This design was run with modified .lib files in place of the original ASAP7 PDK's. Gate delays, capacitances and power were changed (see the excerpt below), so these are not the results of the original ASAP7. The PDK's .lef, .gds and wire RC files are unchanged.

**config.mk**
```make
export PLATFORM = asap7
export DESIGN_NAME = pipeline_ctrl
export DESIGN_NICKNAME = d
export VERILOG_FILES = /design/src/rtl/pipeline_ctrl_pkg.sv /design/src/rtl/pipeline_ctrl_perf_counter.sv /design/src/rtl/pipeline_ctrl.sv
export SDC_FILE = /design/constraint.sdc
export NUM_CORES = 1
export LEC_CHECK = 0
export ABC_CLOCK_PERIOD_IN_PS = 350
export BUFFER_PORTS_ARGS = -buffer_cell BUFx2_ASAP7_75t_R
export CAP_MARGIN = 5
export CELL_PAD_IN_SITES_DETAIL_PLACEMENT = 0
export CELL_PAD_IN_SITES_GLOBAL_PLACEMENT = 1
export CORE_ASPECT_RATIO = 1.75
export CORE_MARGIN = 2.5
export CORE_UTILIZATION = 30
export CORNER = TC
export DETAILED_ROUTE_END_ITERATION = 8
export PLACE_DENSITY_LB_ADDON = 0.15
export SYNTH_ARGS = -nofsm -noshare
export SYNTH_HDL_FRONTEND = slang
export SYNTH_HIERARCHICAL = 1
export SYNTH_MINIMUM_KEEP_SIZE = 0
export SYNTH_SLANG_ARGS = --single-unit
export TC_NLDM_LIB_FILES = /design/modified/asap7sc7p5t_AO_RVT_TT_nldm_211120.lib /design/modified/asap7sc7p5t_INVBUF_RVT_TT_nldm_220122.lib /design/modified/asap7sc7p5t_OA_RVT_TT_nldm_211120.lib /design/modified/asap7sc7p5t_SIMPLE_RVT_TT_nldm_211120.lib /design/modified/asap7sc7p5t_SEQ_RVT_TT_nldm_220123.lib
```
**constraint.sdc**
```tcl
# times in ps, capacitances in fF
create_clock -name clk -period 350 [get_ports clk]
set_clock_uncertainty 10 [all_clocks]
set_input_delay 70 -clock clk [delete_from_list [all_inputs] [get_ports clk]]
set_output_delay 70 -clock clk [all_outputs]
set_load 1 [all_outputs]
```
**src/rtl/pipeline_ctrl_pkg.sv**
```systemverilog
// Shared types for the pipeline stall/flush sequencer: FSM state encoding and
// bit positions of the per-register control bundle.
package pipeline_ctrl_pkg;

    typedef enum logic [2:0] {
        ST_INIT     = 3'd0,
        ST_RUN      = 3'd1,
        ST_MEM_WAIT = 3'd2,
        ST_HALT     = 3'd3,
        ST_STEP     = 3'd4
    } state_e;

    localparam int unsigned CTL_STALL_IF  = 0;
    localparam int unsigned CTL_STALL_ID  = 1;
    localparam int unsigned CTL_STALL_EX  = 2;
    localparam int unsigned CTL_STALL_MEM = 3;
    localparam int unsigned CTL_FLUSH_IF  = 4;
    localparam int unsigned CTL_FLUSH_ID  = 5;
    localparam int unsigned CTL_W         = 6;

    localparam logic [CTL_W-1:0] CTL_ALL_STALL = 6'b00_1111;
    localparam logic [CTL_W-1:0] CTL_ALL_FLUSH = 6'b11_0000;

    localparam int unsigned WAIT_W = 8;

    // Cycles spent in INIT or HALT are not counted as executed cycles.
    function automatic logic is_active(input state_e s);
        return (s != ST_HALT) && (s != ST_INIT);
    endfunction

endpackage

```
**src/rtl/pipeline_ctrl_perf_counter.sv**
```systemverilog
// Saturating up-counter used for the cycle and stall performance counters.
module pipeline_ctrl_perf_counter #(
    parameter int unsigned CNT_W = 32
) (
    input  logic             clk,
    input  logic             rstn,
    input  logic             i_inc,
    output logic [CNT_W-1:0] o_cnt
);

    always_ff @(posedge clk) begin
        if (!rstn) begin
            o_cnt <= '0;
        end else if (i_inc && (o_cnt != '1)) begin
            o_cnt <= o_cnt + CNT_W'(1);
        end
    end

endmodule

```
**src/rtl/pipeline_ctrl.sv**
```systemverilog
// Central stall/flush sequencer for the 5-stage pipeline: resolves hazards,
// memory waits and debug run/step/halt into per-register hold/clear controls.
module pipeline_ctrl
    import pipeline_ctrl_pkg::*;
#(
    parameter int unsigned CNT_W       = 32,
    parameter int unsigned MEM_TIMEOUT = 255,
    parameter int unsigned INIT_FLUSH  = 2
) (
    input  logic             clk,
    input  logic             rstn,
    input  logic             load_use_hazard,
    input  logic             pc_change_EX,
    input  logic             mem_req_MEM,
    input  logic             mem_ready,
    input  logic             run,
    input  logic             step,
    output logic             stall_IF,
    output logic             stall_ID,
    output logic             stall_EX,
    output logic             stall_MEM,
    output logic             flush_IF,
    output logic             flush_ID,
    output logic             halted,
    output logic             mem_timeout,
    output logic [CNT_W-1:0] cycle_cnt,
    output logic [CNT_W-1:0] stall_cnt
);

    localparam int unsigned INIT_LAST  = (INIT_FLUSH > 0) ? INIT_FLUSH - 1 : 0;
    localparam int unsigned INIT_CNT_W = (INIT_LAST > 0) ? $clog2(INIT_LAST + 1) : 1;
    localparam logic [WAIT_W:0] TIMEOUT_LIM = (WAIT_W + 1)'(MEM_TIMEOUT);

    state_e                  r_state;
    state_e                  w_next;
    logic [WAIT_W-1:0]       r_wait;
    logic [INIT_CNT_W-1:0]   r_init_cnt;
    logic                    r_timeout;
    logic [CTL_W-1:0]        w_ctrl;
    logic                    w_halted;
    logic                    w_wait_clr;
    logic                    w_set_timeout;
    logic [WAIT_W:0]         w_wait_nxt;
    logic                    w_cycle_inc;
    logic                    w_stall_inc;

    assign w_wait_nxt = {1'b0, r_wait} + (WAIT_W + 1)'(1);

    // Next state and same-cycle control outputs.
    always_comb begin
        w_next        = r_state;
        w_ctrl        = '0;
        w_halted      = 1'b0;
        w_wait_clr    = 1'b0;
        w_set_timeout = 1'b0;
        case (r_state)
            ST_INIT: begin
                w_ctrl = CTL_ALL_FLUSH;
                if (r_init_cnt >= INIT_CNT_W'(INIT_LAST)) begin
                    w_next = run ? ST_RUN : ST_HALT;
                end
            end
            ST_RUN, ST_STEP: begin
                if (mem_req_MEM && !mem_ready) begin
                    w_ctrl     = CTL_ALL_STALL;
                    w_wait_clr = 1'b1;
                    w_next     = ST_MEM_WAIT;
                end else begin
                    // A redirect squashes the load-use consumer, so it wins.
                    if (pc_change_EX) begin
                        w_ctrl = CTL_ALL_FLUSH;
                    end else if (load_use_hazard) begin
                        w_ctrl[CTL_STALL_IF] = 1'b1;
                        w_ctrl[CTL_FLUSH_ID] = 1'b1;
                    end
                    w_next = ((r_state == ST_STEP) || !run) ? ST_HALT : ST_RUN;
                end
            end
            ST_MEM_WAIT: begin
                w_ctrl = CTL_ALL_STALL;
                if (mem_ready) begin
                    w_next = run ? ST_RUN : ST_HALT;
                end else if ((MEM_TIMEOUT != 0) && (w_wait_nxt >= TIMEOUT_LIM)) begin
                    w_set_timeout = 1'b1;
                    w_next        = ST_HALT;
                end
            end
            ST_HALT: begin
                w_ctrl   = CTL_ALL_STALL;
                w_halted = 1'b1;
                if (run) begin
                    if (!r_timeout) begin
                        w_next = ST_RUN;
                    end
                end else if (step) begin
                    w_next = ST_STEP;
                end
            end
            default: begin
                w_next = ST_INIT;
            end
        endcase
        if (!rstn) begin
            w_ctrl   = '1;
            w_halted = 1'b0;
        end
    end

    always_ff @(posedge clk) begin
        if (!rstn) begin
            r_state    <= ST_INIT;
            r_wait     <= '0;
            r_init_cnt <= '0;
            r_timeout  <= 1'b0;
        end else begin
            r_state <= w_next;
            if (w_wait_clr) begin
                r_wait <= '0;
            end else if ((r_state == ST_MEM_WAIT) && (r_wait != '1)) begin
                r_wait <= r_wait + WAIT_W'(1);
            end
            if ((r_state == ST_INIT) && (r_init_cnt != INIT_CNT_W'(INIT_LAST))) begin
                r_init_cnt <= r_init_cnt + INIT_CNT_W'(1);
            end
            if (w_set_timeout) begin
                r_timeout <= 1'b1;
            end
        end
    end

    assign w_cycle_inc = is_active(r_state);
    assign w_stall_inc = w_ctrl[CTL_STALL_IF] && (r_state != ST_HALT);

    pipeline_ctrl_perf_counter #(.CNT_W(CNT_W)) u_cycle_cnt (
        .clk   (clk),
        .rstn  (rstn),
        .i_inc (w_cycle_inc),
        .o_cnt (cycle_cnt)
    );

    pipeline_ctrl_perf_counter #(.CNT_W(CNT_W)) u_stall_cnt (
        .clk   (clk),
        .rstn  (rstn),
        .i_inc (w_stall_inc),
        .o_cnt (stall_cnt)
    );

    assign stall_IF    = w_ctrl[CTL_STALL_IF];
    assign stall_ID    = w_ctrl[CTL_STALL_ID];
    assign stall_EX    = w_ctrl[CTL_STALL_EX];
    assign stall_MEM   = w_ctrl[CTL_STALL_MEM];
    assign flush_IF    = w_ctrl[CTL_FLUSH_IF];
    assign flush_ID    = w_ctrl[CTL_FLUSH_ID];
    assign halted      = w_halted;
    assign mem_timeout = r_timeout;

endmodule

```
**asap7_excerpts/config.mk**
```make
# Excerpt of asap7/config.mk
# A value set with ?= is a default, which the design's own settings replace.
export DONT_USE_CELLS          = *x1p*_ASAP7* *xp*_ASAP7*
export DONT_USE_CELLS          += SDF* ICG*
export MIN_ROUTING_LAYER       ?= M2
export MIN_CLK_ROUTING_LAYER   ?= M4
export MAX_ROUTING_LAYER       ?= M7
```
**asap7_excerpts/tech.lef**
```lef
# Excerpt of asap7/lef/asap7_tech_1x_201209.lef
LAYER M2
  TYPE ROUTING ;
  DIRECTION HORIZONTAL ;
  WIDTH 0.018 ;
  PITCH 0.045 0.036 ;
END M2
LAYER M3
  TYPE ROUTING ;
  DIRECTION VERTICAL ;
  PITCH 0.036 ;
  WIDTH 0.018 ;
END M3
LAYER M4
  TYPE ROUTING ;
  DIRECTION HORIZONTAL ;
  PITCH 0.048 ;
  WIDTH 0.024 ;
END M4
LAYER M5
  TYPE ROUTING ;
  DIRECTION VERTICAL ;
  PITCH 0.048 ;
  WIDTH 0.024 ;
END M5
LAYER M6
  TYPE ROUTING ;
  DIRECTION HORIZONTAL ;
  PITCH 0.064 ;
  WIDTH 0.032 ;
END M6
LAYER M7
  TYPE ROUTING ;
  DIRECTION VERTICAL ;
  PITCH 0.064 ;
  WIDTH 0.032 ;
  TYPE ROUTING ;
  DIRECTION VERTICAL ;
END M7
# Excerpt of asap7/lef/asap7sc7p5t_28_R_1x_220121a.lef
SITE asap7sc7p5t
  CLASS CORE ;
  SIZE 0.054 BY 0.270 ;
END asap7sc7p5t
```
**asap7_excerpts/setRC.tcl**
```tcl
# Excerpt of asap7/setRC.tcl
# Resistance in kohm and capacitance in fF, per um of wire. Final timing uses extracted values instead.
set_layer_rc -layer M2 -resistance 4.62311E-02 -capacitance 1.84542E-01
set_layer_rc -layer M3 -resistance 3.63251E-02 -capacitance 1.53955E-01
set_layer_rc -layer M4 -resistance 2.03083E-02 -capacitance 1.89434E-01
set_layer_rc -layer M5 -resistance 1.93005E-02 -capacitance 1.71593E-01
set_layer_rc -layer M6 -resistance 1.18619E-02 -capacitance 1.76146E-01
set_layer_rc -layer M7 -resistance 1.25311E-02 -capacitance 1.47030E-01
set_wire_rc -signal -resistance 3.23151E-02 -capacitance 1.73323E-01
set_wire_rc -clock -resistance 5.13971E-02 -capacitance 1.44549E-01
```
**asap7_excerpts/modified/cells.lib**
```liberty
/* Modified .lib (not the original ASAP7 values) */
/* An excerpt, not the whole library; the values are the modified ones that the flow read. It holds,
   for a selection of cell families, the type with the most instances after synthesis (run 1). Some
   cells of the worst setup path after layout (run 1) are included. Delay tables are given for some
   arcs of that path, cut to the rows and columns near its slews and loads. Where several tables fit
   an arc's edges, the slowest sets its delay; tables that set no delay on this path are left out.
   Further tables are examples, with their first few index points only. All files have the units and
   conditions of the first. Everything else is left out. */
/* /design/modified/asap7sc7p5t_AO_RVT_TT_nldm_211120.lib (modified) */
library (asap7sc7p5t_AO_RVT_TT_nldm_211120) {
  delay_model : table_lookup;
  capacitive_load_unit (1,ff);
  leakage_power_unit : "1pW";
  time_unit : "1ps";
  voltage_unit : "1V";
  input_threshold_pct_fall : 50;
  input_threshold_pct_rise : 50;
  nom_voltage : 0.7;
  output_threshold_pct_fall : 50;
  output_threshold_pct_rise : 50;
  slew_lower_threshold_pct_fall : 10;
  slew_lower_threshold_pct_rise : 10;
  slew_upper_threshold_pct_fall : 90;
  slew_upper_threshold_pct_rise : 90;
  lu_table_template (delay_template_7x7_x1) {
    variable_1 : input_net_transition;
    variable_2 : total_output_net_capacitance;
  }
  cell (AO21x1_ASAP7_75t_R) {
    area : 0.08748;
    leakage_power () {
      value : 72.7998;
    }
    pin (Y) {
      direction : output;
      function : "(A1 * A2) + (B)";
      timing () {
        related_pin : "B";
        timing_sense : positive_unate;
        timing_type : combinational;
        when : "(!A1 * A2)";
        cell_fall (delay_template_7x7_x1) {
          index_1 ("10, 20");
          index_2 ("1.44, 2.88");
          values ( \
            "20.5901, 24.9062", \
            "22.6719, 26.9951" \
          );
        }
      }
    }
    pin (A1) {
      direction : input;
      capacitance : 0.561585;
      rise_capacitance : 0.561585;
      fall_capacitance : 0.552954;
    }
    pin (A2) {
      direction : input;
      capacitance : 0.57572;
      rise_capacitance : 0.57572;
      fall_capacitance : 0.575306;
    }
    pin (B) {
      direction : input;
      capacitance : 0.576444;
      rise_capacitance : 0.570155;
      fall_capacitance : 0.576444;
    }
  }
}
/* /design/modified/asap7sc7p5t_INVBUF_RVT_TT_nldm_220122.lib (modified) */
library (asap7sc7p5t_INVBUF_RVT_TT_nldm_211120) {
  lu_table_template (delay_template_7x7_x1) {
    variable_1 : input_net_transition;
    variable_2 : total_output_net_capacitance;
  }
  cell (BUFx2_ASAP7_75t_R) {
    area : 0.0729;
    leakage_power () {
      value : 105.048;
    }
    pin (Y) {
      direction : output;
      function : "A";
      timing () {
        related_pin : "A";
        timing_sense : positive_unate;
        timing_type : combinational;
        cell_fall (delay_template_7x7_x1) {
          index_1 ("10, 20, 40");
          index_2 ("1.44, 2.88");
          values ( \
            "17.5342, 20.2055", \
            "20.7358, 23.3326", \
            "26.336, 29.0768" \
          );
        }
      }
    }
    pin (A) {
      direction : input;
      capacitance : 0.475508;
      rise_capacitance : 0.475508;
      fall_capacitance : 0.475465;
    }
  }
  cell (INVx1_ASAP7_75t_R) {
    area : 0.04374;
    leakage_power () {
      value : 33.2532;
    }
    pin (Y) {
      direction : output;
      function : "!A";
      timing () {
        related_pin : "A";
        timing_sense : negative_unate;
        timing_type : combinational;
        cell_rise (delay_template_7x7_x1) {
          index_1 ("5, 10");
          index_2 ("0.72, 1.44, 2.88");
          values ( \
            "6.14736, 8.75871, 13.8622", \
            "7.74243, 10.3382, 15.4085" \
          );
        }
      }
    }
    pin (A) {
      direction : input;
      capacitance : 0.582732;
      rise_capacitance : 0.582732;
      fall_capacitance : 0.582468;
    }
  }
}
/* /design/modified/asap7sc7p5t_OA_RVT_TT_nldm_211120.lib (modified) */
library (asap7sc7p5t_OA_RVT_TT_nldm_211120) {
  lu_table_template (delay_template_7x7_x1) {
    variable_1 : input_net_transition;
    variable_2 : total_output_net_capacitance;
  }
  cell (OA211x2_ASAP7_75t_R) {
    area : 0.11664;
    leakage_power () {
      value : 74.4696;
    }
    pin (Y) {
      direction : output;
      function : "(A1 * B * C) + (A2 * B * C)";
      timing () {
        related_pin : "A1";
        timing_sense : positive_unate;
        timing_type : combinational;
        cell_rise (delay_template_7x7_x1) {
          index_1 ("5, 10, 20");
          index_2 ("1.44, 2.88, 5.76");
          values ( \
            "24.7467, 28.6851, 35.2605", \
            "26.0722, 30.0154, 36.5831", \
            "28.9836, 32.9127, 39.4609" \
          );
        }
      }
    }
    pin (A1) {
      direction : input;
      capacitance : 0.458806;
      rise_capacitance : 0.454136;
      fall_capacitance : 0.458806;
    }
    pin (A2) {
      direction : input;
      capacitance : 0.485894;
      rise_capacitance : 0.485652;
      fall_capacitance : 0.485894;
    }
    pin (B) {
      direction : input;
      capacitance : 0.370183;
      rise_capacitance : 0.370183;
      fall_capacitance : 0.364296;
    }
    pin (C) {
      direction : input;
      capacitance : 0.380187;
      rise_capacitance : 0.380187;
      fall_capacitance : 0.372105;
    }
  }
}
/* /design/modified/asap7sc7p5t_SIMPLE_RVT_TT_nldm_211120.lib (modified) */
library (asap7sc7p5t_SIMPLE_RVT_TT_nldm_211120) {
  lu_table_template (delay_template_7x7_x1) {
    variable_1 : input_net_transition;
    variable_2 : total_output_net_capacitance;
  }
  power_lut_template (power_template_7x7_x1) {
    variable_1 : input_transition_time;
    variable_2 : total_output_net_capacitance;
  }
  cell (AND3x1_ASAP7_75t_R) {
    area : 0.08748;
    leakage_power () {
      value : 85.646;
    }
    pin (Y) {
      direction : output;
      function : "(A * B * C)";
      timing () {
        related_pin : "C";
        timing_sense : positive_unate;
        timing_type : combinational;
        cell_fall (delay_template_7x7_x1) {
          index_1 ("10, 20, 40");
          index_2 ("1.44, 2.88");
          values ( \
            "18.5662, 23.1982", \
            "21.7852, 26.428", \
            "27.0483, 31.8097" \
          );
        }
      }
      internal_power () {
        related_pin : "C";
        rise_power (power_template_7x7_x1) {
          index_1 ("5, 10");
          index_2 ("0.72, 1.44, 2.88");
          values ( \
            "0.0913423, 0.0953268, 0.0996094", \
            "0.0883386, 0.0921405, 0.0964487" \
          );
        }
      }
    }
    pin (A) {
      direction : input;
      capacitance : 0.660526;
      rise_capacitance : 0.659794;
      fall_capacitance : 0.660526;
    }
    pin (B) {
      direction : input;
      capacitance : 0.619377;
      rise_capacitance : 0.619377;
      fall_capacitance : 0.606033;
    }
    pin (C) {
      direction : input;
      capacitance : 0.618565;
      rise_capacitance : 0.618565;
      fall_capacitance : 0.60399;
    }
  }
  cell (NAND2x1_ASAP7_75t_R) {
    area : 0.08748;
    leakage_power () {
      value : 68.4266;
    }
    pin (Y) {
      direction : output;
      function : "(!A) + (!B)";
      timing () {
        related_pin : "A";
        timing_sense : negative_unate;
        timing_type : combinational;
        cell_rise (delay_template_7x7_x1) {
          index_1 ("5, 10, 20");
          index_2 ("0.72, 1.44");
          values ( \
            "6.22626, 8.00478", \
            "7.2555, 9.0924", \
            "9.45042, 11.2527" \
          );
        }
      }
    }
    pin (A) {
      direction : input;
      capacitance : 0.950576;
      rise_capacitance : 0.950576;
      fall_capacitance : 0.915812;
    }
    pin (B) {
      direction : input;
      capacitance : 0.950718;
      rise_capacitance : 0.949289;
      fall_capacitance : 0.950718;
    }
  }
  cell (NOR2x1_ASAP7_75t_R) {
    area : 0.08748;
    leakage_power () {
      value : 46.7758;
    }
    pin (Y) {
      direction : output;
      function : "(!A * !B)";
      timing () {
        related_pin : "A";
        timing_sense : negative_unate;
        timing_type : combinational;
        cell_rise (delay_template_7x7_x1) {
          index_1 ("5, 10, 20");
          index_2 ("0.72, 1.44");
          values ( \
            "9.49606, 12.3667", \
            "11.0345, 13.9278", \
            "13.4771, 16.6966" \
          );
        }
      }
    }
    pin (A) {
      direction : input;
      capacitance : 1.04141;
      rise_capacitance : 1.00229;
      fall_capacitance : 1.04141;
    }
    pin (B) {
      direction : input;
      capacitance : 1.05787;
      rise_capacitance : 1.05787;
      fall_capacitance : 1.0553;
    }
  }
  cell (OR4x1_ASAP7_75t_R) {
    area : 0.10206;
    leakage_power () {
      value : 39.0838;
    }
    pin (Y) {
      direction : output;
      function : "(A) + (B) + (C) + (D)";
      timing () {
        related_pin : "A";
        timing_sense : positive_unate;
        timing_type : combinational;
        cell_rise (delay_template_7x7_x1) {
          index_1 ("5, 10, 20");
          index_2 ("0.72, 1.44");
          values ( \
            "7.55804, 9.27483", \
            "8.50718, 10.2159", \
            "10.1395, 11.8492" \
          );
        }
      }
      internal_power () {
        related_pin : "D";
        rise_power (power_template_7x7_x1) {
          index_1 ("5, 10, 20");
          index_2 ("0.72, 1.44");
          values ( \
            "0.0865757, 0.0901377", \
            "0.0838084, 0.0872003", \
            "0.0802348, 0.0827005" \
          );
        }
      }
    }
    pin (A) {
      direction : input;
      capacitance : 0.494825;
      rise_capacitance : 0.494825;
      fall_capacitance : 0.491773;
    }
    pin (B) {
      direction : input;
      capacitance : 0.45804;
      rise_capacitance : 0.449091;
      fall_capacitance : 0.45804;
    }
    pin (C) {
      direction : input;
      capacitance : 0.454655;
      rise_capacitance : 0.445734;
      fall_capacitance : 0.454655;
    }
    pin (D) {
      direction : input;
      capacitance : 0.470803;
      rise_capacitance : 0.460477;
      fall_capacitance : 0.470803;
    }
  }
  cell (XOR2x1_ASAP7_75t_R) {
    area : 0.17496;
    leakage_power () {
      value : 113.715;
    }
    pin (Y) {
      direction : output;
      function : "(A * !B) + (!A * B)";
      timing () {
        related_pin : "B";
        timing_sense : positive_unate;
        timing_type : combinational;
        when : "!A";
        cell_fall (delay_template_7x7_x1) {
          index_1 ("40, 80");
          index_2 ("0.72, 1.44");
          values ( \
            "27.388, 29.1519", \
            "34.7622, 36.5607" \
          );
        }
      }
    }
    pin (A) {
      direction : input;
      capacitance : 1.30634;
      rise_capacitance : 1.30634;
      fall_capacitance : 1.29239;
    }
    pin (B) {
      direction : input;
      capacitance : 1.30942;
      rise_capacitance : 1.30942;
      fall_capacitance : 1.27349;
    }
  }
}
/* /design/modified/asap7sc7p5t_SEQ_RVT_TT_nldm_220123.lib (modified) */
library (asap7sc7p5t_SEQ_RVT_TT_nldm_220123) {
  lu_table_template (delay_template_7x7) {
    variable_1 : input_net_transition;
    variable_2 : total_output_net_capacitance;
  }
  power_lut_template (passive_power_template_7x1) {
    variable_1 : input_transition_time;
  }
  cell (DFFHQNx1_ASAP7_75t_R) {
    area : 0.2916;
    leakage_power () {
      value : 98.7869;
    }
    pin (QN) {
      direction : output;
      function : "IQN";
      timing () {
        related_pin : "CLK";
        timing_sense : non_unate;
        timing_type : rising_edge;
        cell_fall (delay_template_7x7) {
          index_1 ("20, 40, 80");
          index_2 ("2.88, 5.76, 11.52, 23.04");
          values ( \
            "35.1749, 42.0113, 53.3598, 74.3496", \
            "38.2702, 45.1077, 56.4647, 77.4488", \
            "42.5278, 49.3695, 60.7217, 81.7058" \
          );
        }
      }
    }
    pin (CLK) {
      direction : input;
      capacitance : 0.436757;
      rise_capacitance : 0.43651;
      fall_capacitance : 0.436757;
      internal_power () {
        when : "(!D * !QN)";
        fall_power (passive_power_template_7x1) {
          index_1 ("5, 10");
          values ( \
            "0.614006, 0.610333" \
          );
        }
      }
    }
    pin (D) {
      direction : input;
      capacitance : 0.514116;
      rise_capacitance : 0.514116;
      fall_capacitance : 0.51125;
    }
    ff (IQN,IQNN) {
      clocked_on : "CLK";
      next_state : "!D";
    }
  }
}
```
# results with the modified .lib
### Word-level counts from Yosys, hierarchy flattened

Cells that the tools add are included.

| storage, ports and cells | value |
|---|---|
| register bits after elaboration | 77 |
| output and inout port bits | 72 |
| input port bits | 8 |

| cells by class | value |
|---|---|
| add/subtract/negate cells | 5 |
| bitwise gates (word level) | 2 |
| reduce and logical (&&, ||, !) cells | 16 |
| equality and inequality tests | 12 |
| $lt $le $gt $ge | 2 |
| mux-type cells | 24 |

Operators by type and width:

| kind | number |
|---|---|
| 32-bit by 1-bit adder with 32-bit output, second input constant | 2 |
| 32-bit != test, second input constant | 2 |
| 3-bit two-way mux | 6 |
| 6-bit case mux with 3 select lines | 1 |
| 6-bit two-way mux | 2 |
| 3-bit case mux with 4 select lines | 1 |
| 1-bit two-way mux | 10 |
| 8-bit by 1-bit adder with 9-bit output, second input constant | 1 |
| 9-bit by 8-bit >= comparator with 1-bit output, second input constant | 1 |
| 3-bit != test, second input constant | 3 |
| 8-bit by 1-bit adder with 8-bit output, second input constant | 1 |
| 8-bit != test, second input constant | 1 |
| 1-bit logical AND | 7 |
| 3-bit by 2-bit equality test with 1-bit output, second input constant | 2 |
| 2-bit two-way mux | 3 |
| 2-bit OR reduction | 3 |
| 4-bit two-way mux | 1 |
| 4-bit AND reduction | 1 |
| 3-bit by 1-bit equality test with 1-bit output, second input constant | 1 |
| 3-bit equality test, second input constant | 1 |
| 3-bit logical NOT | 1 |
| 3-bit by 2-bit != test with 1-bit output, second input constant | 1 |
| 3-bit nonzero test | 1 |
| 1-bit logical NOT | 2 |
| other kinds (5) | 6 |

### Longest topological paths before layout

Gate-level depths: netlist (run 1).

| depth | value |
|---|---|
| word-level depth | 7 |
| gate-level depth with buffers | 11 |
| gate-level depth less buffers | 9 |

### Cells and area by module

Netlist (run 1), hierarchy kept.

By module, submodules not included:

| module | instances | cells an instance | area an instance (µm²) |
|---|---|---|---|
| pipeline_ctrl_perf_counter | 2 | 230 | 28.285 |
| pipeline_ctrl | 1 | 107 | 13.253 |

### Worst setup path before layout (run 1)

Ideal clock, no wire load.

| path | value |
|---|---|
| path type | input port to flip-flop |
| start | input port mem_ready |
| end | register u_stall_cnt.o_cnt[26] |
| path buffers | 1 |
| stages on the path | 10 |
| arrival | 283.5 ps |
| setup time | 11.1 ps |
| slack | 45.4 ps |
| path through | INVx1 -> AND3x1 -> AO21x1 -> OA31x2 -> INVx1 -> NOR3x1 -> OAI21x1 -> BUFx2 -> OAI21x1 -> AND3x1 |

| between the ends | value |
|---|---|
| word-level cells in the longest chain between the ends | 7 |

Ends and longest elaborated chain:

| item | line | RTL |
|---|---|---|
| start, declared | pipeline_ctrl.sv:15 | `input logic mem_ready,` |
| 1-bit logical NOT | pipeline_ctrl.sv:64 | `if (mem_req_MEM && !mem_ready) begin` |
| 1-bit logical AND | pipeline_ctrl.sv:64 |  |
| 6-bit two-way mux | pipeline_ctrl.sv:64 |  |
| 6-bit case mux with 3 select lines | pipeline_ctrl.sv:56 | `case (r_state)` |
| 6-bit two-way mux | pipeline_ctrl.sv:103 | `if (!rstn) begin` |
| 1-bit logical AND | pipeline_ctrl.sv:132 | `assign w_stall_inc = w_ctrl[CTL_STALL_IF] && (r_state != ST_HALT);` |
| net w_stall_inc | pipeline_ctrl.sv:45 | `logic w_stall_inc;` |
| 1-bit logical AND | pipeline_ctrl_perf_counter.sv:14 | `end else if (i_inc && (o_cnt != '1)) begin` |
| end signal, assigned | pipeline_ctrl_perf_counter.sv:15 | `o_cnt <= o_cnt + CNT_W'(1);` |
| end, declared | pipeline_ctrl_perf_counter.sv:8 | `output logic [CNT_W-1:0] o_cnt` |

The timed path passes the listed nets, and every way through them passes these cells.
A chain may end at the register's enable or synchronous reset.

### Worst setup path in the final report (run 1)

| path | value |
|---|---|
| start | register r_state[0] |
| end | output port stall_EX |

| between the ends | value |
|---|---|
| word-level cells in the longest chain between the ends | 4 |

Ends and longest elaborated chain:

| item | line | RTL |
|---|---|---|
| start, declared | pipeline_ctrl.sv:34 | `state_e r_state;` |
| start signal, assigned | pipeline_ctrl.sv:116 | `r_state <= w_next;` |
| 3-bit equality test, or another cell as far along | pipeline_ctrl.sv:56 |  |
| 2-bit OR reduction, on equally long branches | - |  |
| 6-bit case mux with 3 select lines (*) | pipeline_ctrl.sv:56 |  |
| 6-bit two-way mux (*) | pipeline_ctrl.sv:103 |  |
| end, declared | pipeline_ctrl.sv:20 | `output logic stall_EX,` |

Every way passes the cells marked *; elsewhere a longest branch is shown, timed or not.

### The excerpt's cells in the synthesized netlist (run 1)

Instances and area:

| library cell | number | area of all instances (µm²) |
|---|---|---|
| INVx1 | 82 | 3.587 |
| DFFHQNx1 | 77 | 22.453 |
| AND3x1 | 49 | 4.287 |
| OR4x1 | 43 | 4.389 |
| AO21x1 | 28 | 2.449 |
| BUFx2 | 28 | 2.041 |
| NOR2x1 | 25 | 2.187 |
| OA211x2 | 23 | 2.683 |
| NAND2x1 | 12 | 1.050 |
| XOR2x1 | 1 | 0.175 |
| other types (20) | 199 | 24.524 |
| total | 567 | 69.824 |

### Slew, load and delay along the final worst setup path (run 1)

With extracted wires. A load is pins plus wire; the timer also models wire resistance, so a delay can differ from the table's value at that load.

| start of the path | value |
|---|---|
| path type | flip-flop to output port |
| launch clock arrival | 54.3 ps |

Arcs:

| library cell | arc | transitions | wire delay to the input (ps) | input slew (ps) | load (fF) | cell delay (ps) | arrival at the output (ps) |
|---|---|---|---|---|---|---|---|
| DFFHQNx1 | CLK->QN | rise->fall | 0.0 | 20.0 | 8.68 | 47.1 | 101.3 |
| XOR2x1 | B->Y | fall->fall | 1.1 | 42.3 | 1.39 | 29.4 | 131.8 |
| AND3x1 | C->Y | fall->fall | 0.1 | 19.3 | 1.84 | 22.8 | 154.7 |
| AO21x1 | A2->Y | fall->fall | 0.2 | 15.2 | 1.48 | 20.5 | 175.4 |
| BUFx3 | A->Y | fall->fall | 0.0 | 12.5 | 3.00 | 18.7 | 194.1 |
| AO21x1 | B->Y | fall->fall | 0.2 | 10.2 | 1.74 | 21.5 | 215.8 |
| BUFx2 | A->Y | fall->fall | 0.1 | 14.4 | 1.36 | 18.7 | 234.7 |

| at the end point | value |
|---|---|
| arrival | 234.9 ps |
| required time | 270.0 ps |
| slack | 35.1 ps |

# results with the modified .lib
==> summary by stage, run 1 <==
Critical path
The most frequent cell on the critical path is AO21x1. The most critical setup path has its endpoint at stall_EX. Among cell families on the critical path, the largest total delay comes from flip-flops. The critical setup path kind is reg -> out. STA classifies the critical path startpoint as a flop. The launch point of the worst reg-to-reg path is r_state[0]. STA classifies the critical path endpoint as an output port. The critical path goes through XOR2x1 -> AND3x1 -> AO21x1 -> BUFx3 -> AO21x1 -> BUFx2. In this design, the stage delay of the slowest critical-path cell is 47 ps. The number of cells on the worst reg-to-reg path is 10. The arrival time at the worst endpoint is 235 ps.

In this run the worst path has a maximum fanout of 9. The setup slack on the worst flop-to-flop path is 53 ps. The critical path contains buffers and inverters numbering 2 combined. The slowest library cell on the worst path is DFFHQNx1. Tracing the worst setup path back leads to its startpoint at r_state[0].

The worst reg2reg path endpoint is u_stall_cnt/o_cnt[11]. For the worst setup path, the data required time is 270 ps. The cell count along the critical path is 6.

Route
The first detailed-routing pass took 3 iterations. For this block, wires on M2 add up to 649 um. Summing over every cut layer, the via total after detailed routing is 5354. Once detail routing completed, the nets flagged for antenna violations numbered 0. The violation count after the first detailed-route iteration is 145. The final layout contains routed wiring with a total length of 1910 um. In the detailed route, the total length drawn on M4 is 142 um. The count of unresolved DRC violations after routing is 0. After detailed routing, the number of vias per cell comes to 6.98. The routed design uses 1060 um of M3 wire.

After detailed routing, the average wire length per cell comes to 2.49 um.

Die
The core region is 229 um2. The initial core utilization is 30.5%. The count of standard-cell rows is 74. The width of the chip is 16.5 um. The top-level I/O count is 80.

The die outline area is 416 um2. The die is 25.2 um tall.

Timing
The final-report max-slew violation count is 0. The post-layout minimum cycle time is 315 ps. The hold slack is 20.5 ps. Dividing the final minimum period by the clock period gives 90.0%. The pin slew with the least headroom to its limit is 110 ps. Setup repair after global routing left no endpoint under its margin.

In the final timing run, aggregate negative setup slack is 0 ps. The worst pin sits at a relative slew slack of 65.5%. Based on the critical path, the design can be clocked at up to 3180 MHz. The final hold violation count is 0. Setup violations remaining at the end of the flow were counted as 0. Setup slack on the critical path of the routed design comes to 35.1 ps.

Cells and area
Relative to the synthesized area, the layout overhead comes to 11.1%. Once layout is complete, the utilization of the core stands at 33.9%. The number of antenna diodes in the final layout is 0. Summing all flip-flop and latch instances after layout gives 22.5 um2. The layout cell share with drive strength beyond 1 is 30.4%. The library cells used most frequently in the layout, excluding fill and tap cells, are 82 x INVx1, 81 x BUFx2, 77 x DFFHQNx1. The number of fill cells in the layout is 1166.

The most common library cell in the layout ignoring fill and taps is INVx1. In the final design database the tool counted 624 nets. In the final layout, the multi-input gates occupy 39.2 um2.

Logic synthesis
The count of synthesis-stage warnings from yosys is 34. The share of the yosys chip area belonging to registers is 32.2%. Counting every net in the synthesized netlist gives 575. The synthesized netlist cell count is 567. The post-synth design cell area is 69.8 um2. For this run, the leading register cell type out of synthesis is DFFHQNx1. The async set-reset flop share out of synthesis is 0%. A synthesized cell averages 0.123 um2.

The number of library cell types mapped by synthesis is 30. Synthesis inferred 77 register bits.

Hold path
The worst hold-check path type is reg -> reg.

Clock tree
The root buffer cell chosen for the clock tree is BUFx4. The clock insertion delay at the later pin of the skew report is 55 ps. Counting along the longest clock path gives a buffer depth of 2. For this design, the CTS-stage hold fixing added 0 buffers. The number of clock buffers inserted by TritonCTS is 9. The total setup buffers inserted after CTS is 0. After clock tree synthesis, the clock-pin slew on the worst setup and hold paths is 20 ps. The H-tree depth reported by CTS is 3. TritonCTS built the clock tree. The number of gates resized after CTS was 0.

The clock sink count is 77.

Global routing
The first global-routing pass estimated 2820 um of wire. The number of global-route vias before repair is 4950. The total overflow reported by the global router is 0. Entering global routing, the biggest net connects 63 pins. The global routing usage summed across all routing layers is 5.42%.

Place
The placer congestion estimate is 0.561. Summed over all nets, the half-perimeter wirelength after detailed placement is 1520 um. Buffers placed on the I/O ports in this run total 79. Timing analysis after detailed placement gives a worst setup slack of 26.9 ps.

Power and ir drop
The highest ir drop seen on vdd is 1860 uV. The total power density per cell area is 8470 nW/um2. The post-layout total power is 0.000657 W. In this run the static leakage power is 38.3 nW.

Flow run
The number of violations of the max-capacitance limit is 0.

Status
The flow ran to the end, and the final reports show no timing, DRC or antenna violations.
==> cells in the mapped netlist (14+ instances only) <==
cell type,instances,share of area [%]
AOI21x1,15,2.5
OR2x2,17,2.1
DFFHQNx1,77,32
INVx1,82,5.1
OA21x2,15,2.2
OR4x1,43,6.3
OAI21x1,15,2.5
OR3x1,42,5.3
AO31x2,17,5.7
OR5x1,14,2.3
OA211x2,23,3.8
AND3x1,49,6.1
NOR2x1,25,3.1
AO21x1,28,3.5
BUFx2,28,2.9
==> report_power, final <==
| group | total (W) | internal (W) | switching, W |
|---|---|---|---|
| combinational | 0.000194 | 0.0000789 | 0.000115 |
| sequential | 0.000321 | 0.000302 | 0.0000186 |
| clock | 0.000143 | 0.0000586 | 0.0000841 |
==> routing by layer <==
layer  share of wire [%]  track usage [%]
M2                    34             9.40
M3                    56             12.7
M4                   7.4             2.34
M5                   2.9             1.58
M6                     0                0
M7                     0                0
==> final cells by class <==
cell class | count | share of cell area [%]
clock buffer | 13 | 1.67
multi-input combinational | 358 | 50.5
tap | 148 | 5.56
inverter | 83 | 4.70
timing repair buffer | 87 | 8.48
clock inverter | 1 | 0.113
sequential | 77 | 28.9
==> kinds of logic (layout without fill, tap and decap cells) <==
logic type | count (synthesis) | count (layout) | share of synthesized area, %
XOR/XNOR | 1 | 1 | 0.251
buffers and inverters | 132 | 184 | 11.7
AO/OA/AOI/OAI | 127 | 127 | 24.0
AND/OR/NAND/NOR | 230 | 230 | 31.9
flip-flops | 77 | 77 | 32.2
==> registers in the layout (all words and copies together), names as in the netlist <==
name	flops
u_stall_cnt/o_cnt	32
mem_timeout	1
u_cycle_cnt/o_cnt	32
r_state	3
r_init_cnt	1
r_wait	8
==> worst register-to-register path: cells and delay by family, from the launching register on <==
family          cells  stage delay (ps)
flops               1               47
compound gates      4               88
simple gates        2               62
buf+inv             4               86
==> metrics by stage <==
stage          instance area [um2]  std cells
5_1_grt                       77.6        767
3_3_place_gp                  76.2        753
2_1_floorplan                 69.8        567
6_report                      77.6        767
3_5_place_dp                  76.2        753
4_1_cts                       77.6        767
==> worst min-delay path by stage <==
stage,startpoint,end,slack [ps],cells after the start
3_5_place_dp,mem_timeout,mem_timeout,21,1
6_report,mem_timeout,mem_timeout,20,1
4_1_cts,mem_timeout,mem_timeout,21,1
2_1_floorplan,mem_timeout,mem_timeout,19,1
5_1_grt,mem_timeout,mem_timeout,21,1
3_3_place_gp,mem_timeout,mem_timeout,20,1
Note: power is estimated with default switching activity, not from simulation.
==> inputs of run 2 (changes only) <==
--- a/config.mk
+++ b/config.mk
@@ -5,7 +5,7 @@
 export SDC_FILE = /design/constraint.sdc
 export NUM_CORES = 1
 export LEC_CHECK = 0
-export ABC_CLOCK_PERIOD_IN_PS = 350
+export ABC_CLOCK_PERIOD_IN_PS = 316
 export BUFFER_PORTS_ARGS = -buffer_cell BUFx2_ASAP7_75t_R
 export CAP_MARGIN = 5
 export CELL_PAD_IN_SITES_DETAIL_PLACEMENT = 0
==> constraint.sdc (replaced) <==
# times in ps, capacitances in fF
create_clock -name clk -period 316 [get_ports clk]
set_clock_uncertainty 10 [all_clocks]
set_input_delay 63.2 -clock clk [delete_from_list [all_inputs] [get_ports clk]]
set_output_delay 63.2 -clock clk [all_outputs]
set_load 1 [all_outputs]
# results with the modified .lib
==> summary by stage, run 2 (same netlist as run 1, synthesis figures left out) <==
Status
The flow ran to the end, and the final reports show no timing, DRC or antenna violations.

Hold path
The worst hold path begins at mem_timeout. Counting instances, the worst hold path has a depth of 1. The worst hold path terminates at mem_timeout. The worst hold path belongs to the class reg -> reg.

Critical path
At the worst endpoint, the arrival time is 225 ps. Counting cells, the worst reg-to-reg path comes to 8. The signal on the critical path passes through XOR2x1 -> AND3x1 -> AO21x1 -> BUFx3 -> AO21x1 -> BUFx2. In this run the critical register-to-register path is captured at u_cycle_cnt/o_cnt[11].

The slowest stage of the critical path belongs to the cell DFFHQNx1. In this design, the critical path's most frequently occurring cell is AO21x1. Of all nets on the critical path, the largest fanout is 5.

For this run, the slowest stage of the critical path takes 42 ps. Setup slack on the worst reg-to-reg path comes out at 29 ps. For the worst setup path, the data required time is 243 ps.

The startpoint kind of the worst setup timing path is a flop. The worst register-to-register path begins at r_state[0]. The worst setup path is of the reg -> out kind. The worst setup path is captured at an output port.

Die
In this run the count of I/O pins placed on the die edge is 80. The width of the chip is 16.5 um. The floorplan step defined a die boundary enclosing 416 um2. The die is 25.2 um tall.

The core outline area is 229 um2. The floorplan has 74 rows. The initial utilization of the core area, before any placement, comes to 30.5%.

Route
Summed over all nets, wire length on M4 after detailed routing comes to 155 um. The violation count after the first detailed-route iteration is 106. The antenna violation net count after detailed routing is 0. After detailed routing, the number of vias per cell comes to 6.91. The count of unresolved DRC violations after routing is 0.

The average wire per standard cell is 2.52 um. The number of search-and-repair iterations in the first detailed-routing pass is 4. For this block, the via count after detailed routing is 5364. Wires add up to 1960 um. The wire length on M2 is 659 um. Wire segments on M3 add up to 1070 um in the final route.

Global routing
The number of global-route vias before repair is 5100. The largest net degree at the start of global routing is 62. The first global-routing pass estimated 2900 um of wire. For this run the aggregate overflow at the end of global routing stands at 0. Global routing used 5.57% of the available tracks.

Clock tree
The number of clock buffers inserted by TritonCTS is 9. The TritonCTS clock tree is done. After clock tree synthesis, the repair step resized 0 gates.

Once the clock tree was built, the setup fixing pass inserted 0 buffers. The tree built by TritonCTS fans out to 77 sinks. The root buffer cell is BUFx4. The post-CTS clock slew at the launch and capture registers of the worst setup and hold paths is 21 ps.

The longest clock path from root to sink contains 2 buffers. The hold buffer count at cts is 0. The H-tree generated during clock tree synthesis spans 3 levels. The clock reaches the later pin of the worst-skew pair after 56 ps.

Timing
Derived from the worst setup path, the maximum achievable clock frequency is 3350 MHz. The relative slew slack is 49.4%. The post-layout minimum cycle time is 298 ps. Setup repair after global routing left no endpoint under its margin. Setup violations remaining at the end of the flow were counted as 0. The setup TNS is 0 ps.

The worst path uses 94.4% of the clock period. The final-report max-slew violation count was 0. At the pin with the least slew margin, the transition time is 162 ps. The final hold violation count is 0.

Cells and area
The finished layout holds 776 standard cells, fillers aside. Summing all multi-input logic gate instances after layout gives 39.2 um2. The area taken by flip-flops and latches is 22.5 um2.

The layout cell share with drive strength beyond 1 is 31.4%. The layout overhead on the synthesized area is 12.3%. After filler insertion, the fill cell instance count of the layout stands at 1170. For this run, the post-layout net count is 632. In the final layout, the registers with the most flip-flops are u_cycle_cnt/o_cnt x32, u_stall_cnt/o_cnt x32, r_wait x8. In the layout the commonest cells are 82 x INVx1, 82 x BUFx2, 77 x DFFHQNx1. The number of diodes added for antenna fixing is 0.

Power and ir drop
VDD sags by at most 2160 uV. The total power density per cell area is 9430 nW/um2. The cell leakage power is 39.4 nW.

Flow run
The tool flagged a number of max-cap violations equal to 0.

Place
Detailed placement ended at an HPWL of 1550 um. The number of placed instances, taps included is 761. Routability-driven placement finished with a final weighted congestion of 0.565. The number of port buffers is 79.
run 2: cell count changes in the layout (fill, tap and decap cells not counted), sizes merged:
cell,change
BUF,+9
run 2: final cells by class:
cell class | instances | area share [%]
clock inverters | 1 | 0.0930
multi-input cells | 358 | 50.0
clock buffers | 14 | 1.75
repair buffers | 95 | 9.35
inverters | 83 | 4.65
well taps | 148 | 5.50
flip-flops and latches | 77 | 28.6
run 2: layer usage:
metal	global-route usage [%]	share of wire, %	up-vias
M2	9.56	34	2963
M7	0	0	-
M4	2.51	7.9	61
M3	12.8	55	229
M5	1.96	3.8	0
M6	0	0	0
M1	-	-	2111
run 2: critical path, delay by kind of cell (launching register included):
family / cells / cell delay [ps]
buf+inv: 2 / 37
compound gates: 2 / 37
xor+xnor: 1 / 23
simple gates: 1 / 30
flops: 1 / 42
run 2: worst max path at each step:
stage                from               endpoint  slack (ps)  cells past startpoint
3_3_place_gp    mem_ready  u_stall_cnt/o_cnt[25]          11                     10
2_1_floorplan   mem_ready  u_stall_cnt/o_cnt[26]          18                     10
5_1_grt        r_state[2]               stall_EX           4                      6
3_5_place_dp    mem_ready  u_stall_cnt/o_cnt[25]           8                     10
4_1_cts        r_state[2]               stall_EX          13                      6
6_report       r_state[2]               stall_EX          18                      6
run 2: metrics by stage:
stage               worst slack, ps  hold WS, ps  instance area (um2)  utilization [%]  power [W]
global route                   4.17         20.7                 78.4             34.3   0.000765
global placement               10.7         20.4                 77.0             33.6   0.000593
finish                         17.8         19.9                 78.4             34.3   0.000740
detailed placement             8.41         20.3                 77.0             33.6   0.000593
CTS                            13.2         20.3                 78.4             34.3   0.000747
floorplan                      18.2         19.4                 69.8                -   0.000557
run 2: report_power, final:
| group | total [W] | switching [W] | internal, W | leakage (nW) |
|---|---|---|---|---|
| clock network | 0.000162 | 0.0000946 | 0.0000675 | 1.24 |
| registers | 0.000353 | 0.0000182 | 0.000335 | 7.27 |
| logic | 0.000225 | 0.000131 | 0.0000936 | 30.9 |
| total | 0.000740 | 0.000244 | 0.000496 | 39.4 |
==> inputs of run 3 (changes only) <==
--- a/config.mk
+++ b/config.mk
@@ -5,7 +5,7 @@
 export SDC_FILE = /design/constraint.sdc
 export NUM_CORES = 1
 export LEC_CHECK = 0
-export ABC_CLOCK_PERIOD_IN_PS = 316
+export ABC_CLOCK_PERIOD_IN_PS = 320
 export BUFFER_PORTS_ARGS = -buffer_cell BUFx2_ASAP7_75t_R
 export CAP_MARGIN = 5
 export CELL_PAD_IN_SITES_DETAIL_PLACEMENT = 0
==> constraint.sdc (replaced) <==
# times in ps, capacitances in fF
create_clock -name clk -period 320 [get_ports clk]
set_clock_uncertainty 10 [all_clocks]
set_input_delay 64 -clock clk [delete_from_list [all_inputs] [get_ports clk]]
set_output_delay 64 -clock clk [all_outputs]
set_load 1 [all_outputs]
# results with the modified .lib
==> summary by stage, run 3 (same netlist as run 1, synthesis figures left out) <==
Critical path
The launching element of the worst setup path is r_state[0]. Setup slack on the worst reg-to-reg path comes out at 36 ps. On the worst path, the slowest cell contributes a delay of 46 ps.

The required time of the worst setup path is 246 ps. The critical setup path kind is reg -> out. The launch point of the worst reg-to-reg path is r_state[2].

The slowest library cell on the worst path is DFFHQNx2. Traced cell by cell, the critical path runs through XOR2x1 -> AND3x1 -> AO21x1 -> BUFx3 -> AO21x1 -> BUFx2. The worst setup path is captured at an output port.

Along the worst path, the maximum fanout reaches 9. Data arrives at the worst endpoint at 230 ps. STA classifies the critical path startpoint as a flop. Counting stages on the worst path, the most repeated cell is AO21x1.

Place
In this run the tool buffered the top-level ports with 79 buffer cells. The placer congestion estimate is 0.563. The HPWL after detailed placement is 1540 um.

Timing
Setup violations remaining at the end of the flow were counted as 0. The final-report max-slew violation count came to 0. The hold slack is 20.0 ps.

In this run the tightest slew margin relative to its limit is 56.9%. Static timing analysis puts the maximum clock frequency at 3290 MHz. The final hold violation count is 0. The share of the cycle needed by the critical path after routing is 95.0%.

Setup total negative slack on the finished layout was measured at 0 ps. The pin slew with the least headroom to its limit is 138 ps. Counting I/O delays and the setup requirement, the final critical path takes 304 ps. Setup repair after global routing left no endpoint under its margin.

Power and ir drop
The highest ir drop seen on vdd is 2410 uV. In this run the static leakage power is 39.3 nW. The total power density per cell area is 9470 nW/um2.

Route
The total length of routed wires is 1950 um. Summing over every cut layer, the via total after detailed routing is 5353. In the detailed route, the total length drawn on M3 is 1070 um.

The first detailed-routing pass took 4 iterations. For this block, wires on M2 add up to 664 um. The antenna violation net count after detailed routing is 0.

In the routed layout, each cell is associated on average with a via count of 6.92. Dividing the detail-routed wire length by the instance count gives 2.52 um. Summed over all nets, wire length on M4 after detailed routing comes to 146 um. The violation count after the first detailed-route iteration is 90. The count of unresolved DRC violations after routing is 0.

Clock tree
The longest clock path from root to sink contains 2 buffers. TritonCTS built the clock tree. The post-CTS clock slew at the launch and capture registers of the worst setup and hold paths is 19 ps. The root buffer cell is BUFx4. The number of clock buffers inserted by TritonCTS is 9.

The H-tree depth reported by CTS is 3. The tree built by TritonCTS fans out to 77 sinks. The clock insertion delay at the later pin of the skew report is 56 ps.

Die
In this run the core area contains 74 standard-cell rows. Once the floorplan was initialized, standard cells occupied 30.5% of the core. The floorplan die height is 25.2 um.

Measured along the x axis, the die boundary spans 16.5 um. The top-level I/O count is 80. The die covers 416 um2. The core region is 229 um2.

Flow run
The number of violations of the max-capacitance limit is 0.

Global routing
Entering global routing, the biggest net connects 63 pins. The first global-routing pass estimated 2900 um of wire. The number of global-route vias before repair is 5115. The total overflow reported by the global router is 0. The global routing usage summed across all routing layers is 5.54%.

Cells and area
After the last flow step, the layout net total stands at 629. The layout overhead on the synthesized area is 12.2%. The largest registers in the layout are u_cycle_cnt/o_cnt x32, u_stall_cnt/o_cnt x32, r_wait x8. The layout cell share with drive strength beyond 1 is 31.3%.

The final core area utilization is 34.3%. The top cell types in the final layout, fill and taps aside, are 82 x INVx1, 79 x BUFx2, 76 x DFFHQNx1. The number of diodes added for antenna fixing is 0. The library cell used most frequently in the layout, excluding fill and tap cells, is INVx1.

Status
The flow ran to the end, and the final reports show no timing, DRC or antenna violations.

Hold path
The hold path startpoint is mem_timeout. The worst hold-check path type is reg -> reg.
-- run 3: cell count changes in the layout (fill, tap and decap cells not counted) --
cell	change
BUFx2	-3
BUFx3	-4
BUFx4f	+2
BUFx6f	+1
DFFHQNx1	-1
DFFHQNx2	+1
INVx2	+1
INVx3	+1
-- run 3: worst max-delay path, delay by kind of cell (launching register included) --
family          cells  cell delay, ps
flops               1              46
compound gates      2              43
buf+inv             2              37
xor+xnor            1              26
simple gates        1              22
-- run 3: repair_timing --
action / 4_1_cts / 5_1_grt
endpoints found under the setup margin: 0 / 4
gates resized for setup: 0 / 1
hold buffers: 0 / 0
hold endpoints to repair: 0 / 0
setup buffers: 0 / 0
-- run 3: final timing paths --
path	end	cells past startpoint
worst min-delay path	mem_timeout	1
worst min register to register	mem_timeout	1
worst max register to register	u_stall_cnt/o_cnt[25]	9
worst max-delay path	stall_ID	6
-- run 3: through the flow --
step           cell area, um2  total power [W]  worst slack [ps]  cells
2_1_floorplan            69.8         0.000550              21.4    567
3_3_place_gp             76.7         0.000587              11.4    758
3_5_place_dp             76.7         0.000588              9.62    758
4_1_cts                  78.3         0.000749              6.93    774
5_1_grt                  78.4         0.000767              4.66    774
6_report                 78.4         0.000742              15.9    774
-- run 3: metal layers --
metal / GRT usage [%] / share of wire, % / up-vias
M5: 1.82 / 3.5 / 2
M3: 12.9 / 55 / 217
M2: 9.52 / 34 / 2969
M1: - / - / 2106
M7: 0 / 0 / -
M4: 2.42 / 7.5 / 59
M6: 0 / 0 / 0
-- run 3: layout make-up --
type                            instances  area, um2
Clock inverter                          3      0.204
Inverter                               83       3.65
Multi-Input combinational cell        358       39.2
Clock buffer                           13       1.39
Fill cell                            1188        150
Timing Repair Buffer                   92       7.13
Sequential cell                        77       22.5
Tap cell                              148       4.32
-- run 3: report_power, final --
group	internal (W)	leakage [nW]	total [W]	switching (W)
sequential	0.000331	7.29	0.000352	0.0000208
combinational	0.0000944	30.6	0.000222	0.000127
clock	0.0000703	1.38	0.000169	0.0000986
total	0.000496	39.3	0.000742	0.000247
